Note: the PDK is modified. The flow below ran on IHP SG13G2 with a modified .lib file, in which the cells' delays, pin capacitances and power were randomly rescaled. The results are therefore not those of the original IHP SG13G2. The other PDK files (.lef, .gds, wire RC) are unchanged.

$ cat src/rtl/vga_timing_gen.sv
// Pixel/line timing generator for the 800x600@60 display path.
// Emits counters and a mover strobe to the game logic and returns aligned sync and RGB.
module vga_timing_gen #(
    parameter int H_VISIBLE       = 800,
    parameter int H_FRONT         = 40,
    parameter int H_SYNC          = 128,
    parameter int H_BACK          = 88,
    parameter int V_VISIBLE       = 600,
    parameter int V_FRONT         = 1,
    parameter int V_SYNC          = 4,
    parameter int V_BACK          = 23,
    parameter bit H_POL           = 1'b1,
    parameter bit V_POL           = 1'b1,
    parameter int PIPE_DELAY      = 1,
    parameter int FRAMES_PER_MOVE = 4
) (
    input  logic        uclk,
    input  logic        reset,
    input  logic        pix_ce,
    input  logic [2:0]  R_in,
    input  logic [2:0]  G_in,
    input  logic [1:0]  B_in,
    output logic [10:0] PixelX,
    output logic [10:0] PixelY,
    output logic        mover,
    output logic        frame_tick,
    output logic        hsync,
    output logic        vsync,
    output logic        video_on,
    output logic [2:0]  R,
    output logic [2:0]  G,
    output logic [1:0]  B
);

    localparam int H_TOTAL = H_VISIBLE + H_FRONT + H_SYNC + H_BACK;
    localparam int V_TOTAL = V_VISIBLE + V_FRONT + V_SYNC + V_BACK;

    localparam logic [10:0] H_LAST   = 11'(H_TOTAL - 1);
    localparam logic [10:0] V_LAST   = 11'(V_TOTAL - 1);
    localparam logic [10:0] HS_START = 11'(H_VISIBLE + H_FRONT);
    localparam logic [10:0] HS_END   = 11'(H_VISIBLE + H_FRONT + H_SYNC - 1);
    localparam logic [10:0] VS_START = 11'(V_VISIBLE + V_FRONT);
    localparam logic [10:0] VS_END   = 11'(V_VISIBLE + V_FRONT + V_SYNC - 1);
    localparam logic [10:0] H_ACT    = 11'(H_VISIBLE);
    localparam logic [10:0] V_ACT    = 11'(V_VISIBLE);
    localparam logic [7:0]  FPM_LAST = 8'(FRAMES_PER_MOVE - 1);

    logic                  hs_raw;
    logic                  vs_raw;
    logic                  act_raw;
    logic                  frame_end;
    logic [PIPE_DELAY-1:0] hs_pipe;
    logic [PIPE_DELAY-1:0] vs_pipe;
    logic [PIPE_DELAY-1:0] act_pipe;
    logic [7:0]            frame_cnt;

    always_comb begin
        hs_raw    = (PixelX >= HS_START) && (PixelX <= HS_END);
        vs_raw    = (PixelY >= VS_START) && (PixelY <= VS_END);
        act_raw   = (PixelX < H_ACT) && (PixelY < V_ACT);
        frame_end = pix_ce && (PixelX == H_LAST) && (PixelY == V_LAST);
    end

    always_ff @(posedge uclk) begin
        if (reset) begin
            PixelX <= '0;
            PixelY <= '0;
        end else if (pix_ce) begin
            if (PixelX == H_LAST) begin
                PixelX <= '0;
                PixelY <= (PixelY == V_LAST) ? 11'd0 : PixelY + 11'd1;
            end else begin
                PixelX <= PixelX + 11'd1;
            end
        end
    end

    // Delay line absorbs the game logic's RGB register latency.
    always_ff @(posedge uclk) begin
        if (reset) begin
            hs_pipe  <= '0;
            vs_pipe  <= '0;
            act_pipe <= '0;
        end else if (pix_ce) begin
            hs_pipe[0]  <= hs_raw;
            vs_pipe[0]  <= vs_raw;
            act_pipe[0] <= act_raw;
            for (int i = 1; i < PIPE_DELAY; i++) begin
                hs_pipe[i]  <= hs_pipe[i-1];
                vs_pipe[i]  <= vs_pipe[i-1];
                act_pipe[i] <= act_pipe[i-1];
            end
        end
    end

    always_ff @(posedge uclk) begin
        if (reset) begin
            hsync    <= !H_POL;
            vsync    <= !V_POL;
            video_on <= 1'b0;
            R        <= '0;
            G        <= '0;
            B        <= '0;
        end else if (pix_ce) begin
            hsync    <= H_POL ? hs_pipe[PIPE_DELAY-1] : !hs_pipe[PIPE_DELAY-1];
            vsync    <= V_POL ? vs_pipe[PIPE_DELAY-1] : !vs_pipe[PIPE_DELAY-1];
            video_on <= act_pipe[PIPE_DELAY-1];
            R        <= act_pipe[PIPE_DELAY-1] ? R_in : 3'd0;
            G        <= act_pipe[PIPE_DELAY-1] ? G_in : 3'd0;
            B        <= act_pipe[PIPE_DELAY-1] ? B_in : 2'd0;
        end
    end

    // mover changes only at frame boundaries so the game logic sees whole frames.
    always_ff @(posedge uclk) begin
        if (reset) begin
            frame_cnt  <= '0;
            mover      <= 1'b0;
            frame_tick <= 1'b0;
        end else begin
            frame_tick <= frame_end;
            if (frame_end) begin
                if (frame_cnt == FPM_LAST) begin
                    frame_cnt <= '0;
                    mover     <= 1'b1;
                end else begin
                    frame_cnt <= frame_cnt + 8'd1;
                    mover     <= 1'b0;
                end
            end
        end
    end

endmodule

$ cat config.mk
export PLATFORM = ihp-sg13g2
export DESIGN_NAME = vga_timing_gen
export DESIGN_NICKNAME = d
export VERILOG_FILES = /design/src/rtl/vga_timing_gen.sv
export SDC_FILE = /design/constraint.sdc
export NUM_CORES = 1
export LEC_CHECK = 0
export ABC_AREA = 1
export BUFFER_PORTS_ARGS = -buffer_cell sg13g2_buf_2
export CAP_MARGIN = 20
export CORE_UTILIZATION = 55
export DETAILED_ROUTE_END_ITERATION = 7
export LIB_FILES = /design/modified/sg13g2_stdcell_typ_1p20V_25C.lib
export PLACE_DENSITY = 0.81
export SETUP_SLACK_MARGIN = 0.5
export SLEW_MARGIN = 20
export SYNTH_ARGS = -nofsm -noshare
export SYNTH_HDL_FRONTEND = slang
export SYNTH_SLANG_ARGS = --single-unit
$ cat constraint.sdc
create_clock -name uclk -period 1.4 [get_ports uclk]
set_input_delay 0.28 -clock uclk [delete_from_list [all_inputs] [get_ports uclk]]
set_output_delay 0.28 -clock uclk [all_outputs]
set_load 0.02 [all_outputs]
$ cat ihp-sg13g2_excerpts/config.mk
# Excerpt of ihp-sg13g2/config.mk
# The design's config.mk overrides what is set with ?=.
export DONT_USE_CELLS += \
sg13g2_lgcp_1 \
sg13g2_sighold \
sg13g2_slgcp_1 \
sg13g2_dfrbp_2
export MIN_ROUTING_LAYER    ?= Metal2
export MAX_ROUTING_LAYER    ?= Metal5
$ cat ihp-sg13g2_excerpts/tech.lef
# Excerpt of ihp-sg13g2/lef/sg13g2_tech.lef
LAYER Metal1
  TYPE ROUTING ;
  DIRECTION HORIZONTAL ;
  PITCH 0.42 ;
  WIDTH 0.16 ;
END Metal1
LAYER Metal2
  TYPE ROUTING ;
  DIRECTION VERTICAL ;
  PITCH 0.48 ;
  WIDTH 0.20 ;
END Metal2
LAYER Metal3
  TYPE ROUTING ;
  DIRECTION HORIZONTAL ;
  PITCH 0.42 ;
  WIDTH 0.20 ;
END Metal3
LAYER Metal4
  TYPE ROUTING ;
  DIRECTION VERTICAL ;
  PITCH 0.48 ;
  WIDTH 0.20 ;
END Metal4
LAYER Metal5
  TYPE ROUTING ;
  DIRECTION HORIZONTAL ;
  PITCH 0.42 ;
  WIDTH 0.20 ;
END Metal5
# Excerpt of ihp-sg13g2/lef/sg13g2_stdcell.lef
SITE CoreSite
  CLASS CORE ;
  SIZE 0.48 BY 3.78 ;
END CoreSite
$ cat ihp-sg13g2_excerpts/setRC.tcl
# Excerpt of ihp-sg13g2/setRC.tcl
# Resistance in kohm and capacitance in pF, per um of wire. Final timing uses extracted values instead.
set_layer_rc -layer Metal2 -resistance 2.53519E-03 -capacitance 1.69121E-04
set_layer_rc -layer Metal3 -resistance 1.54329E-03 -capacitance 1.82832E-04
set_layer_rc -layer Metal4 -resistance 6.31424E-04 -capacitance 1.66454E-04
set_layer_rc -layer Metal5 -resistance 6.84051E-04 -capacitance 8.57431E-05
set_wire_rc -signal -resistance 2.07259E-03 -capacitance 1.73072E-04
set_wire_rc -clock -resistance 2.48603E-03 -capacitance 1.44812E-04
$ cat ihp-sg13g2_excerpts/modified/cells.lib
/* modified .lib: these are not the original PDK's values */
/* Excerpt of the modified library that the flow read. It holds, for a selection of cell families,
   the type with the most total area after synthesis (run 1). It also covers part of the worst setup
   path after layout (run 1). Some of that path's arcs have their delay table, with only the index
   points near the path's slews and loads. Further tables are examples, with their first few index
   points only. Everything else is left out. */
/* /design/modified/sg13g2_stdcell_typ_1p20V_25C.lib (modified) */
library (sg13g2_stdcell_typ_1p20V_25C) {
  delay_model : table_lookup;
  capacitive_load_unit (1,pf);
  leakage_power_unit : "1pW";
  time_unit : "1ns";
  voltage_unit : "1V";
  nom_voltage : 1.2;
  power_lut_template (POWER_7x7ds1) {
    variable_1 : input_transition_time;
    variable_2 : total_output_net_capacitance;
  }
  lu_table_template (TIMING_DELAY_7x7ds1) {
    variable_1 : input_net_transition;
    variable_2 : total_output_net_capacitance;
  }
  power_lut_template (passive_POWER_7x1ds1) {
    variable_1 : input_transition_time;
  }
  cell (sg13g2_a22oi_1) {
    area : 10.8486;
    cell_leakage_power : 237.459;
    pin (Y) {
      direction : "output";
      function : "!((A1*A2)+(B1*B2))";
      timing () {
        related_pin : "A1";
        timing_sense : negative_unate;
        timing_type : combinational;
        cell_rise (TIMING_DELAY_7x7ds1) {
          index_1 ("0.0186, 0.0966, 0.174");
          index_2 ("0.001, 0.0234");
          values ( \
            "0.0675941, 0.231937", \
            "0.102535, 0.27357", \
            "0.123313, 0.308224" \
          );
        }
      }
    }
    pin (A1) {
      direction : "input";
      capacitance : 0.00291739;
      rise_capacitance : 0.00289574;
      fall_capacitance : 0.00293905;
    }
    pin (A2) {
      direction : "input";
      capacitance : 0.00290995;
      rise_capacitance : 0.00295824;
      fall_capacitance : 0.00286167;
    }
    pin (B1) {
      direction : "input";
      capacitance : 0.0028556;
      rise_capacitance : 0.00298455;
      fall_capacitance : 0.00272666;
    }
    pin (B2) {
      direction : "input";
      capacitance : 0.00283447;
      rise_capacitance : 0.00289406;
      fall_capacitance : 0.00277488;
    }
  }
  cell (sg13g2_and3_1) {
    area : 12.7008;
    cell_leakage_power : 290.391;
    pin (X) {
      direction : "output";
      function : "(A*B*C)";
      timing () {
        related_pin : "A";
        timing_sense : positive_unate;
        timing_type : combinational;
        cell_rise (TIMING_DELAY_7x7ds1) {
          index_1 ("0.0186, 0.0966");
          index_2 ("0.001, 0.0234");
          values ( \
            "0.0755163, 0.139027", \
            "0.102228, 0.166167" \
          );
        }
      }
    }
    pin (A) {
      direction : "input";
      capacitance : 0.00324572;
      rise_capacitance : 0.00323661;
      fall_capacitance : 0.00325482;
    }
    pin (B) {
      direction : "input";
      capacitance : 0.00321844;
      rise_capacitance : 0.00327236;
      fall_capacitance : 0.00316453;
    }
    pin (C) {
      direction : "input";
      capacitance : 0.00322877;
      rise_capacitance : 0.00329806;
      fall_capacitance : 0.00315949;
    }
  }
  cell (sg13g2_buf_1) {
    area : 7.2576;
    cell_leakage_power : 110.317;
    pin (X) {
      direction : "output";
      function : "A";
    }
    pin (A) {
      direction : "input";
      capacitance : 0.00264817;
      rise_capacitance : 0.00268249;
      fall_capacitance : 0.00261384;
    }
  }
  cell (sg13g2_buf_4) {
    area : 14.5152;
    pin (X) {
      direction : "output";
      function : "A";
      timing () {
        related_pin : "A";
        timing_sense : positive_unate;
        timing_type : combinational;
        cell_fall (TIMING_DELAY_7x7ds1) {
          index_1 ("0.0186, 0.0966, 0.174");
          index_2 ("0.001, 0.0936");
          values ( \
            "0.0649424, 0.131712", \
            "0.103839, 0.171657", \
            "0.129506, 0.199494" \
          );
        }
      }
    }
    pin (A) {
      direction : "input";
      capacitance : 0.00433152;
      rise_capacitance : 0.00451526;
      fall_capacitance : 0.00414778;
    }
  }
  cell (sg13g2_dfrbpq_1) {
    area : 48.9888;
    cell_leakage_power : 893.403;
    pin (Q) {
      direction : "output";
      function : "IQ";
    }
    pin (CLK) {
      direction : "input";
      capacitance : 0.00293586;
      rise_capacitance : 0.00314751;
      fall_capacitance : 0.00268893;
      internal_power () {
        rise_power (passive_POWER_7x1ds1) {
          index_1 ("0.0186, 0.0966, 0.174");
          values ( \
            "0.00784323, 0.00756895, 0.0075877" \
          );
        }
      }
    }
    pin (D) {
      direction : "input";
      capacitance : 0.0015048;
      rise_capacitance : 0.0014941;
      fall_capacitance : 0.0015155;
    }
    pin (RESET_B) {
      direction : "input";
      capacitance : 0.00539186;
      rise_capacitance : 0.00540239;
      fall_capacitance : 0.00538308;
    }
    ff (IQ,IQN) {
      clear : "RESET_B'";
      clocked_on : "CLK";
      next_state : "D";
    }
  }
  cell (sg13g2_dfrbpq_2) {
    area : 50.8032;
    pin (Q) {
      direction : "output";
      function : "IQ";
      timing () {
        related_pin : "CLK";
        timing_sense : non_unate;
        timing_type : rising_edge;
        cell_rise (TIMING_DELAY_7x7ds1) {
          index_1 ("0.0186, 0.0966");
          index_2 ("0.001, 0.0468");
          values ( \
            "0.211024, 0.301449", \
            "0.258335, 0.348749" \
          );
        }
      }
    }
    pin (CLK) {
      direction : "input";
      capacitance : 0.0029458;
      rise_capacitance : 0.00315781;
      fall_capacitance : 0.00269845;
    }
    pin (D) {
      direction : "input";
      capacitance : 0.00150868;
      rise_capacitance : 0.00149813;
      fall_capacitance : 0.00151923;
    }
    pin (RESET_B) {
      direction : "input";
      capacitance : 0.00543856;
      rise_capacitance : 0.00544954;
      fall_capacitance : 0.00542942;
    }
    ff (IQ,IQN) {
      clear : "RESET_B'";
      clocked_on : "CLK";
      next_state : "D";
    }
  }
  cell (sg13g2_inv_1) {
    area : 5.4432;
    cell_leakage_power : 68.6735;
    pin (Y) {
      direction : "output";
      function : "!(A)";
      timing () {
        related_pin : "A";
        timing_sense : negative_unate;
        timing_type : combinational;
        cell_rise (TIMING_DELAY_7x7ds1) {
          index_1 ("0.0186, 0.0966, 0.174");
          index_2 ("0.001, 0.0234");
          values ( \
            "0.0189195, 0.0781051", \
            "0.0366467, 0.117189", \
            "0.0455026, 0.148148" \
          );
        }
      }
      internal_power () {
        related_pin : "A";
        rise_power (POWER_7x7ds1) {
          index_1 ("0.0186, 0.0966, 0.174");
          index_2 ("0.001, 0.0234, 0.039");
          values ( \
            "0.00173094, 0.00222588, 0.00221908", \
            "0.00173043, 0.00195037, 0.00203776", \
            "0.0019396, 0.00188687, 0.00193966" \
          );
        }
      }
    }
    pin (A) {
      direction : "input";
      capacitance : 0.00361299;
      rise_capacitance : 0.00367819;
      fall_capacitance : 0.00354779;
    }
  }
  cell (sg13g2_nand2_1) {
    area : 7.2576;
    cell_leakage_power : 122.681;
    pin (Y) {
      direction : "output";
      function : "!(A*B)";
    }
    pin (A) {
      direction : "input";
      capacitance : 0.00323224;
      rise_capacitance : 0.00327896;
      fall_capacitance : 0.00318553;
    }
    pin (B) {
      direction : "input";
      capacitance : 0.00333549;
      rise_capacitance : 0.00346755;
      fall_capacitance : 0.00320342;
    }
  }
  cell (sg13g2_nand2_2) {
    area : 10.8864;
    pin (Y) {
      direction : "output";
      function : "!(A*B)";
      timing () {
        related_pin : "A";
        timing_sense : negative_unate;
        timing_type : combinational;
        cell_fall (TIMING_DELAY_7x7ds1) {
          index_1 ("0.0966, 0.174, 0.3294");
          index_2 ("0.001, 0.0468");
          values ( \
            "0.0457443, 0.159692", \
            "0.0568318, 0.193492", \
            "0.0717554, 0.246672" \
          );
        }
      }
    }
    pin (A) {
      direction : "input";
      capacitance : 0.00626261;
      rise_capacitance : 0.00636633;
      fall_capacitance : 0.00615891;
    }
    pin (B) {
      direction : "input";
      capacitance : 0.00639871;
      rise_capacitance : 0.00666659;
      fall_capacitance : 0.00613082;
    }
  }
  cell (sg13g2_nor2_1) {
    area : 7.2576;
    cell_leakage_power : 160.042;
    pin (Y) {
      direction : "output";
      function : "!(A+B)";
      timing () {
        related_pin : "B";
        timing_sense : negative_unate;
        timing_type : combinational;
        cell_fall (TIMING_DELAY_7x7ds1) {
          index_1 ("0.0186, 0.0966");
          index_2 ("0.001, 0.0234");
          values ( \
            "0.017551, 0.0589925", \
            "0.0345572, 0.0958248" \
          );
        }
      }
      internal_power () {
        related_pin : "B";
        rise_power (POWER_7x7ds1) {
          index_1 ("0.0186, 0.0966");
          index_2 ("0.001, 0.0234, 0.039");
          values ( \
            "0.00186792, 0.00221729, 0.00221939", \
            "0.00179816, 0.00200548, 0.00203518" \
          );
        }
      }
    }
    pin (A) {
      direction : "input";
      capacitance : 0.00367922;
      rise_capacitance : 0.00364474;
      fall_capacitance : 0.00371371;
    }
    pin (B) {
      direction : "input";
      capacitance : 0.00353206;
      rise_capacitance : 0.00362125;
      fall_capacitance : 0.00344286;
    }
  }
  cell (sg13g2_nor2b_2) {
    area : 12.7008;
    pin (Y) {
      direction : "output";
      function : "!(A+!B_N)";
      timing () {
        related_pin : "A";
        timing_sense : negative_unate;
        timing_type : combinational;
        cell_rise (TIMING_DELAY_7x7ds1) {
          index_1 ("0.0186, 0.0966");
          index_2 ("0.001, 0.0468");
          values ( \
            "0.0245775, 0.133534", \
            "0.0410442, 0.161794" \
          );
        }
      }
      timing () {
        related_pin : "B_N";
        timing_sense : positive_unate;
        timing_type : combinational;
        cell_rise (TIMING_DELAY_7x7ds1) {
          index_1 ("0.0186, 0.0966");
          index_2 ("0.001, 0.0468");
          values ( \
            "0.0628458, 0.171186", \
            "0.0932672, 0.201702" \
          );
        }
      }
    }
    pin (A) {
      direction : "input";
      capacitance : 0.0068627;
      rise_capacitance : 0.00705186;
      fall_capacitance : 0.00667355;
    }
    pin (B_N) {
      direction : "input";
      capacitance : 0.00324337;
      rise_capacitance : 0.00329727;
      fall_capacitance : 0.00318946;
    }
  }
  cell (sg13g2_nor3_1) {
    area : 9.072;
    pin (Y) {
      direction : "output";
      function : "!(A+B+C)";
      timing () {
        related_pin : "C";
        timing_sense : negative_unate;
        timing_type : combinational;
        cell_rise (TIMING_DELAY_7x7ds1) {
          index_1 ("0.0186, 0.0966");
          index_2 ("0.001, 0.0234");
          values ( \
            "0.043976, 0.204722", \
            "0.0639424, 0.228256" \
          );
        }
      }
    }
    pin (A) {
      direction : "input";
      capacitance : 0.00364329;
      rise_capacitance : 0.00359386;
      fall_capacitance : 0.0036927;
    }
    pin (B) {
      direction : "input";
      capacitance : 0.00365693;
      rise_capacitance : 0.00364531;
      fall_capacitance : 0.00366857;
    }
    pin (C) {
      direction : "input";
      capacitance : 0.0035075;
      rise_capacitance : 0.00360118;
      fall_capacitance : 0.00341382;
    }
  }
  cell (sg13g2_o21ai_1) {
    area : 9.072;
    cell_leakage_power : 182.362;
    pin (Y) {
      direction : "output";
      function : "!((A1+A2)*B1)";
      timing () {
        related_pin : "A1";
        timing_sense : negative_unate;
        timing_type : combinational;
        cell_rise (TIMING_DELAY_7x7ds1) {
          index_1 ("0.0186, 0.0966");
          index_2 ("0.001, 0.0234, 0.039");
          values ( \
            "0.0554784, 0.18561, 0.274717", \
            "0.0791391, 0.212507, 0.301848" \
          );
        }
      }
    }
    pin (A1) {
      direction : "input";
      capacitance : 0.00316926;
      rise_capacitance : 0.00325633;
      fall_capacitance : 0.00308218;
    }
    pin (A2) {
      direction : "input";
      capacitance : 0.00314016;
      rise_capacitance : 0.00331589;
      fall_capacitance : 0.00296444;
    }
    pin (B1) {
      direction : "input";
      capacitance : 0.00301705;
      rise_capacitance : 0.00310164;
      fall_capacitance : 0.00293246;
    }
  }
  cell (sg13g2_tiehi) {
    area : 7.2576;
    cell_leakage_power : 92.3251;
    pin (L_HI) {
      direction : "output";
      function : "1";
    }
  }
  cell (sg13g2_xnor2_1) {
    area : 14.5152;
    cell_leakage_power : 222.034;
    pin (Y) {
      direction : "output";
      function : "!(A^B)";
      timing () {
        related_pin : "A";
        timing_sense : non_unate;
        timing_type : combinational;
        cell_rise (TIMING_DELAY_7x7ds1) {
          index_1 ("0.0186, 0.0966");
          index_2 ("0.001, 0.0234, 0.039");
          values ( \
            "0.041885, 0.14354, 0.212787", \
            "0.0630921, 0.168309, 0.237837" \
          );
        }
      }
    }
    pin (A) {
      direction : "input";
      capacitance : 0.00674615;
      rise_capacitance : 0.00678598;
      fall_capacitance : 0.00670632;
    }
    pin (B) {
      direction : "input";
      capacitance : 0.00610597;
      rise_capacitance : 0.00613153;
      fall_capacitance : 0.00608041;
    }
  }
}
(results with the modified .lib)
The excerpt's cells in the synthesized netlist (run 1)
Cells by type: dfrbpq_1 (count 46, area 2253.5 um^2); nor2_1 (count 65, area 471.7 um^2); nor3_1 (count 34, area 308.4 um^2); inv_1 (count 32, area 174.2 um^2); nand2_1 (count 22, area 159.7 um^2); a22oi_1 (count 9, area 97.6 um^2); o21ai_1 (count 10, area 90.7 um^2); nand2_2 (count 6, area 65.3 um^2); nor2b_2 (count 4, area 50.8 um^2); buf_1 (count 6, area 43.5 um^2); xnor2_1 (count 2, area 29.0 um^2); and3_1 (count 1, area 12.7 um^2); tiehi (count 1, area 7.3 um^2); types not in the excerpt (9) (count 40, area 399.2 um^2); total (count 278, area 4163.7 um^2).

Worst setup path after layout (run 1), arc by arc
Loads are pin plus wire capacitance. Wire resistance can move a delay away from a plain table lookup.

Path kind: reg-to-reg. Launch clock arrival: 0.2433 ns.

Arc by arc: dfrbpq_2 (timing arc CLK -> Q, edge in and out rise -> rise, wire delay to the input 0.0000 ns, slew at the input 0.0506 ns, fanout 2, output load 0.0132 pF, cell delay 0.2544 ns); nand3_1 (timing arc A -> Y, edge in and out rise -> fall, wire delay to the input 0.0002 ns, slew at the input 0.0507 ns, fanout 2, output load 0.0082 pF, cell delay 0.0940 ns); buf_2 (timing arc A -> X, edge in and out fall -> fall, wire delay to the input 0.0001 ns, slew at the input 0.0867 ns, fanout 2, output load 0.0168 pF, cell delay 0.1188 ns); nor3_2 (timing arc C -> Y, edge in and out fall -> rise, wire delay to the input 0.0002 ns, slew at the input 0.0408 ns, fanout 2, output load 0.0135 pF, cell delay 0.0880 ns); nand2_2 (timing arc A -> Y, edge in and out rise -> fall, wire delay to the input 0.0002 ns, slew at the input 0.0986 ns, fanout 2, output load 0.0132 pF, cell delay 0.0764 ns); buf_4 (timing arc A -> X, edge in and out fall -> fall, wire delay to the input 0.0003 ns, slew at the input 0.0580 ns, fanout 1, output load 0.0114 pF, cell delay 0.0921 ns); buf_8 (timing arc A -> X, edge in and out fall -> fall, wire delay to the input 0.0001 ns, slew at the input 0.0259 ns, fanout 5, output load 0.0310 pF, cell delay 0.0800 ns); nor2b_2 (timing arc A -> Y, edge in and out fall -> rise, wire delay to the input 0.0005 ns, slew at the input 0.0277 ns, fanout 3, output load 0.0128 pF, cell delay 0.0548 ns); nor2b_2 (timing arc B_N -> Y, edge in and out rise -> rise, wire delay to the input 0.0001 ns, slew at the input 0.0557 ns, fanout 2, output load 0.0098 pF, cell delay 0.0980 ns); nor2_1 (timing arc B -> Y, edge in and out rise -> fall, wire delay to the input 0.0001 ns, slew at the input 0.0511 ns, fanout 1, output load 0.0047 pF, cell delay 0.0328 ns); nor3_1 (timing arc C -> Y, edge in and out fall -> rise, wire delay to the input 0.0000 ns, slew at the input 0.0300 ns, fanout 1, output load 0.0040 pF, cell delay 0.0683 ns).

Arrival time: 1.3027 ns. Required time: 1.4794 ns. Path slack: 0.1767 ns.

(results with the modified .lib)
==> results of run 1 <==
==> state kept, by name, summed over array words and instances (netlist names) <==
signal / cells
G: 3
R: 3
PixelX: 11
hsync: 1
frame_tick: 1
act_pipe: 1
hs_pipe: 1
PixelY: 11
video_on: 1
frame_cnt: 8
vsync: 1
B: 2
vs_pipe: 1
mover: 1
==> routing by layer <==
metal | GRT usage | vias up | share of wire
Metal1 | - | 1200 | -
Metal2 | 0.207 | 1014 | 0.55
Metal3 | 0.117 | 117 | 0.38
Metal4 | 0.000965 | 2 | 0.074
Metal5 | 0 | - | 0.0029
==> cells in the mapped netlist, types with 2 or more instances <==
| library cell | instances | share of area |
|---|---|---|
| nor3_2 | 2 | 0.0078 |
| a21oi_1 | 9 | 0.020 |
| nand2_1 | 22 | 0.038 |
| o21ai_1 | 10 | 0.022 |
| nor2b_1 | 10 | 0.022 |
| dfrbpq_1 | 46 | 0.54 |
| nand3_1 | 11 | 0.024 |
| nor2b_2 | 4 | 0.012 |
| xnor2_1 | 2 | 0.0070 |
| nand2_2 | 6 | 0.016 |
| nor3_1 | 34 | 0.074 |
| a22oi_1 | 9 | 0.023 |
| buf_1 | 6 | 0.010 |
| nor4_1 | 4 | 0.010 |
| nor2_1 | 65 | 0.11 |
| inv_1 | 32 | 0.042 |
==> logic make-up after synthesis <==
kind of cell | share of synthesized area
buffers and inverters | 0.0523
DFF | 0.541
xor gates and xnor gates | 0.0105
and+or+nand+nor | 0.329
other | 0.00174
AOI/OAI and AO/OA | 0.0648
==> critical path, stage by stage, from the launching register on <==
cell and delay, ps:
dfrbpq_2 250, nand3_1 90, buf_2 120, nor3_2 90
nand2_2 80, buf_4 90, buf_8 80, nor2b_2 50
nor2b_2 100, nor2_1 30, nor3_1 70
==> metrics by stage <==
stage                     power (uW)  instances  hold slack (ps)
after detailed placement        1380        372              337
final                           2000        432              244
after global routing            2080        432              219
after floorplan                 1350        323              319
after global placement          1380        372              338
after CTS                       1980        418              231
==> power by group through the flow <==
stage	Combinational [uW]	Sequential (uW)	Clock, uW
after CTS	93.9	1280	612
after detailed placement	85.9	1300	0
after global routing	126	1280	669
after global placement	84.4	1300	0
final	115	1280	599
after floorplan	45.1	1300	0
==> layout make-up <==
cell class,instances,area share
clock buffers,16,0.0305
inverters,32,0.0305
multi-input cells,193,0.305
flip-flops and latches,46,0.380
tie cells,46,0.0551
repair buffers,99,0.199
==> path summary, 6_finish.rpt <==
| kind | startpoint | to | slack, ps | cells past startpoint |
|---|---|---|---|---|
| max | PixelX[3]$_SDFFE_PP0P_ | PixelY[6]$_SDFFE_PP0P_ | 180 | 10 |
| min | reset | PixelX[6]$_SDFFE_PP0P_ | 240 | 2 |
| max reg2reg | PixelX[3]$_SDFFE_PP0P_ | PixelY[6]$_SDFFE_PP0P_ | 180 | 10 |
| min reg2reg | frame_cnt[0]$_SDFFE_PP0P_ | frame_cnt[0]$_SDFFE_PP0P_ | 380 | 2 |
==> what timing repair did <==
item / in CTS / in global routing
pin swaps: 9 / 17
setup buffers: 30 / 14
endpoints found under the setup margin: 62 / 72
resized for setup: 31 / 46
==> impl_metrics.csv, run 1 <==
group,metric,value,unit
run_status,outcome,"finished, final reports clean",
detailed_routing,drtIter0Drc,113,
synth,synthFlopType,"dfrbpq_1",
finish,area_growth,45.6,%
finish,multi_input_area,0.00185,mm2
global_route,grt_max_degree,9,
synth,syn_inst,278,
worst_setup_path,worstPathArrival,1300,ps
floorplan,rows,22,
timing,fanout_violations,0,
placed_design,pre_cts_slack,79.7,ps
timing,grt_setup_unrepaired,"true",
detailed_routing,firstDrtPassIters,4,
worst_setup_path,crit_required,1480,ps
cts,cts_inserted_buffers,9,
cts,cts_root_buf,"buf_4",
synth,synth_seq_cells,46,
placed_design,dpl_cell_area,0.00499,mm2
detailed_routing,wl_per_cell,21.0,um
power_and_ir_drop,p_comb_frac,0.057,
timing,timing.final.hold_violations,0,
detailed_routing,via_count,2333,
finish,fin_nets,438,
floorplan,nWellTaps,0,
floorplan,die_w,122,um
power_and_ir_drop,power.leakage,0.179,uW
placed_design,io_buffers,45,
timing,slew_violations,0,
power_and_ir_drop,clkPwrFrac,0.300,
cts,clock_path_buffers,2,
finish,fill_cells,258,
cts,postCtsHoldBufs,0,
finish,fin_area,0.00606,mm2
timing,fin_crit,1220,ps
finish,most-common-layout-cells,"57 x nor2_1, 46 x tiehi, 42 x buf_1",
timing,fmax,817,MHz
finish,final_core_util,0.844,
synth,syn_avg_cell_area,15.0,um2
power_and_ir_drop,p_switching,386,uW
global_route,grt_pass1_wl,13.0,mm
worst_setup_path,crit_type,"reg2reg",
timing,timing.final.ws_setup,177,ps
detailed_routing,via_per_inst,5.40,
timing,setup_viol,0,
synth,syn_area,0.00416,mm2
cts,cts_tree,"done",
timing,worstMarginPinSlew,228,ps
global_route,grt_usage,0.0786,
synth,synth_cell_types,22,
finish,drive_above_1_share,0.350,
power_and_ir_drop,max-vdd-ir-drop,5.21,mV
global_route,antenna_found_initial,0,
detailed_routing,wl_metal4,672,um
worst_setup_path,worst_setup_path_start_kind,"flop",
power_and_ir_drop,p_sw_frac,0.194,
synth,yosysSeqAreaShare,0.541,
flow_run,max_cap_violations,0,
placed_design,dpl.hpwl,5.71,mm
worst_setup_path,end_kind,"flop",
cts,clkSinkCount,46,
timing,relSlewSlack,0.909,
floorplan,die_area,0.0149,mm2
finish,seq_area,0.00231,mm2
finish,num_antenna_cells,0,
detailed_routing,antenna_left,0,
global_route,grt_pass1_vias,2186,
floorplan,dieHeight,122,um
detailed_routing,routed_wl,9.09,mm
finish,final_common_cell,"nor2_1",
worst_setup_path,cp_max_fo,5,
cts,clk_latency,250,ps
hold_path,hold_path.class,"in2reg",
power_and_ir_drop,internal_power,1610,uW
timing,skew,9.12,ps
power_and_ir_drop,seqPwrFrac,0.642,
detailed_routing,drc,0,
synth,synth_warnings,1,
floorplan,initial_core_util,0.580,
detailed_routing,dr_wl_metal3,3.42,mm
cts,htreeDepth,3,
placed_design,gp_congestion,0.513,
timing,min_period_over_period,0.874,
floorplan,pin_count,46,
cts,clk_pin_slew_worst_paths,50,ps
detailed_routing,wirelength_metal2,4.97,mm
timing,fin_setup_tns,0,ps
floorplan,coreArea,0.00719,mm2
global_route,overflow,0,
power_and_ir_drop,power_density,329,mW/mm2
Note: power is estimated with default switching activity, not from simulation.
==> run 2, diff against run 1 <==
Settings changed: CORE_ASPECT_RATIO set to 0.75.
(results with the modified .lib)
==> impl_metrics.csv, run 2 (synthesis results as in run 1) <==
group,metric,value,unit
run_status,outcome,"finished, final reports clean",
global_route,antenna_found_initial,0,
cts,cts_inserted_buffers,9,
worst_setup_path,r2r_end,"PixelX[10]$_SDFFE_PP0P_",
floorplan,coreArea,0.00717,mm2
finish,fin_area,0.00647,mm2
cts,cts_tree,"done",
worst_setup_path,crit_type,"reg2reg",
timing,grt_setup_unrepaired,"true",
detailed_routing,via_per_inst,6.33,
cts,clock_path_buffers,2,
flow_run,max_cap_violations,0,
power_and_ir_drop,power_density,313,mW/mm2
detailed_routing,wl_metal4,2.39,mm
timing,fanout_violations,0,
placed_design,gp_congestion,0.528,
hold_path,hold_path.class,"in2reg",
cts,clk_pin_slew_worst_paths,60,ps
timing,skew,8.11,ps
timing,timing.final.hold_violations,0,
cts,clkSinkCount,46,
power_and_ir_drop,p_total,2030,uW
finish,num_antenna_cells,0,
power_and_ir_drop,max-vdd-ir-drop,3.99,mV
finish,area_growth,55.4,%
detailed_routing,drtIter0Drc,299,
worst_setup_path,crit_start,"PixelX[2]$_SDFFE_PP0P_",
hold_path,hp-start,"G_in[1]",
detailed_routing,antenna_left,0,
placed_design,io_buffers,45,
finish,fin_nets,471,
finish,seq_area,0.00231,mm2
worst_setup_path,path_common_cell,"nor2_1",
floorplan,pin_count,46,
global_route,grt_max_degree,9,
detailed_routing,wl_per_cell,29.4,um
finish,drive_above_1_share,0.376,
placed_design,post-place-cells,373,
finish,instances_no_fill,463,
worst_setup_path,reg2regPathDepth,7,
timing,fin_setup_tns,0,ps
detailed_routing,dr_wl_metal3,4.84,mm
timing,setup_viol,0,
placed_design,dpl_cell_area,0.00500,mm2
worst_setup_path,worstPathCellList,"nand3_1 > buf_1 > nor3_2 > nand4_1 > nor2_1 > nor2_1 > nor3_1",
detailed_routing,via_count,2930,
detailed_routing,wirelength_metal2,6.29,mm
worst_setup_path,ff2ff_setup_slack,4,ps
worst_setup_path,worst_setup_path_start_kind,"flop",
global_route,overflow,0,
timing,worstMarginPinSlew,259,ps
floorplan,die_area,0.0149,mm2
detailed_routing,firstDrtPassIters,5,
worst_setup_path,cp_max_fo,3,
finish,most-common-layout-cells,"64 x buf_1, 54 x nor2_1, 46 x tiehi",
cts,cts_root_buf,"buf_4",
global_route,grt_pass1_wl,14.5,mm
cts,postCtsHoldBufs,0,
worst_setup_path,crit_required,1510,ps
timing,slew_violations,0,
worst_setup_path,cp_slowest_cell,"dfrbpq_2",
worst_setup_path,worstPathArrival,1510,ps
detailed_routing,drc,0,
floorplan,rows,19,
floorplan,dieHeight,110,um
finish,fill_cells,186,
timing,fin_hold_ws,236,ps
floorplan,initial_core_util,0.581,
cts,htreeDepth,3,
worst_setup_path,rr_startpoint,"PixelX[2]$_SDFFE_PP0P_",
power_and_ir_drop,power.leakage,0.159,uW
worst_setup_path,critical-path-max-stage-delay,250,ps
timing,fmax,716,MHz
finish,reg_top3,"PixelX x11, PixelY x11, frame_cnt x8",
timing,fin_crit,1400,ps
timing,min_period_over_period,0.997,
worst_setup_path,crit_end,"PixelX[10]$_SDFFE_PP0P_",
detailed_routing,routed_wl,13.6,mm
floorplan,nWellTaps,0,
finish,final_common_cell,"buf_1",
global_route,grt_pass1_vias,2265,
cts,clk_latency,260,ps
floorplan,die_w,135,um
placed_design,dpl.hpwl,5.91,mm
global_route,grt_usage,0.0868,
finish,multi_input_area,0.00187,mm2
worst_setup_path,end_kind,"flop",
timing,relSlewSlack,0.897,
## run 2: changes by cell type in the layout (fill, tap and decap cells not counted), sizes merged
cell	change
buf	+31
## run 2: stage by stage
step | setup WS, ps | util
final | 3.51 | 0.903
after global routing | -73.8 | 0.903
after CTS | 259 | 0.818
after detailed placement | 98.6 | 0.697
after global placement | 150 | 0.697
after floorplan | 303 | -
## run 2: power by group
group          total [uW]  internal, uW  switching (uW)
Combinational         126          44.7            81.4
Sequential           1280          1270            8.51
Clock                 620           276             343
## run 2: final cells by class
cell class,instances,area share
multi-input cells,193,0.290
inverters,32,0.0308
clock buffers,14,0.0264
repair buffers,132,0.245
flip-flops and latches,46,0.357
tie cells,46,0.0516
## run 2: worst min-delay path by stage
stage                                      to  cells past startpoint
finish                      G[1]$_SDFFE_PP0P_                      3
global route                R[0]$_SDFFE_PP0P_                      3
CTS                         R[2]$_SDFFE_PP0P_                      3
detailed placement  frame_cnt[0]$_SDFFE_PP0P_                      2
global placement    frame_cnt[1]$_SDFFE_PP0P_                      2
floorplan           frame_cnt[0]$_SDFFE_PP0P_                      2
## run 2: repair_timing
action                                  4_1_cts  5_1_grt
gates resized for setup                      55       53
setup buffers                                35       41
pin swaps                                    14       16
hold endpoints to repair                      0        0
endpoints found under the setup margin       68       73
## run 2: metal layers
layer,vias to the layer above,share of wire,GRT usage
Metal1,1269,-,-
Metal2,1368,0.46,0.234
Metal3,284,0.36,0.123
Metal4,9,0.18,0.00277
Metal5,-,0.0072,0
## run 2: worst max-delay path, delay by kind of cell (launching register included)
family / cells / cell delay (ps)
buffers and inverters: 1 / 140
DFF: 1 / 250
and+or+nand+nor: 6 / 840
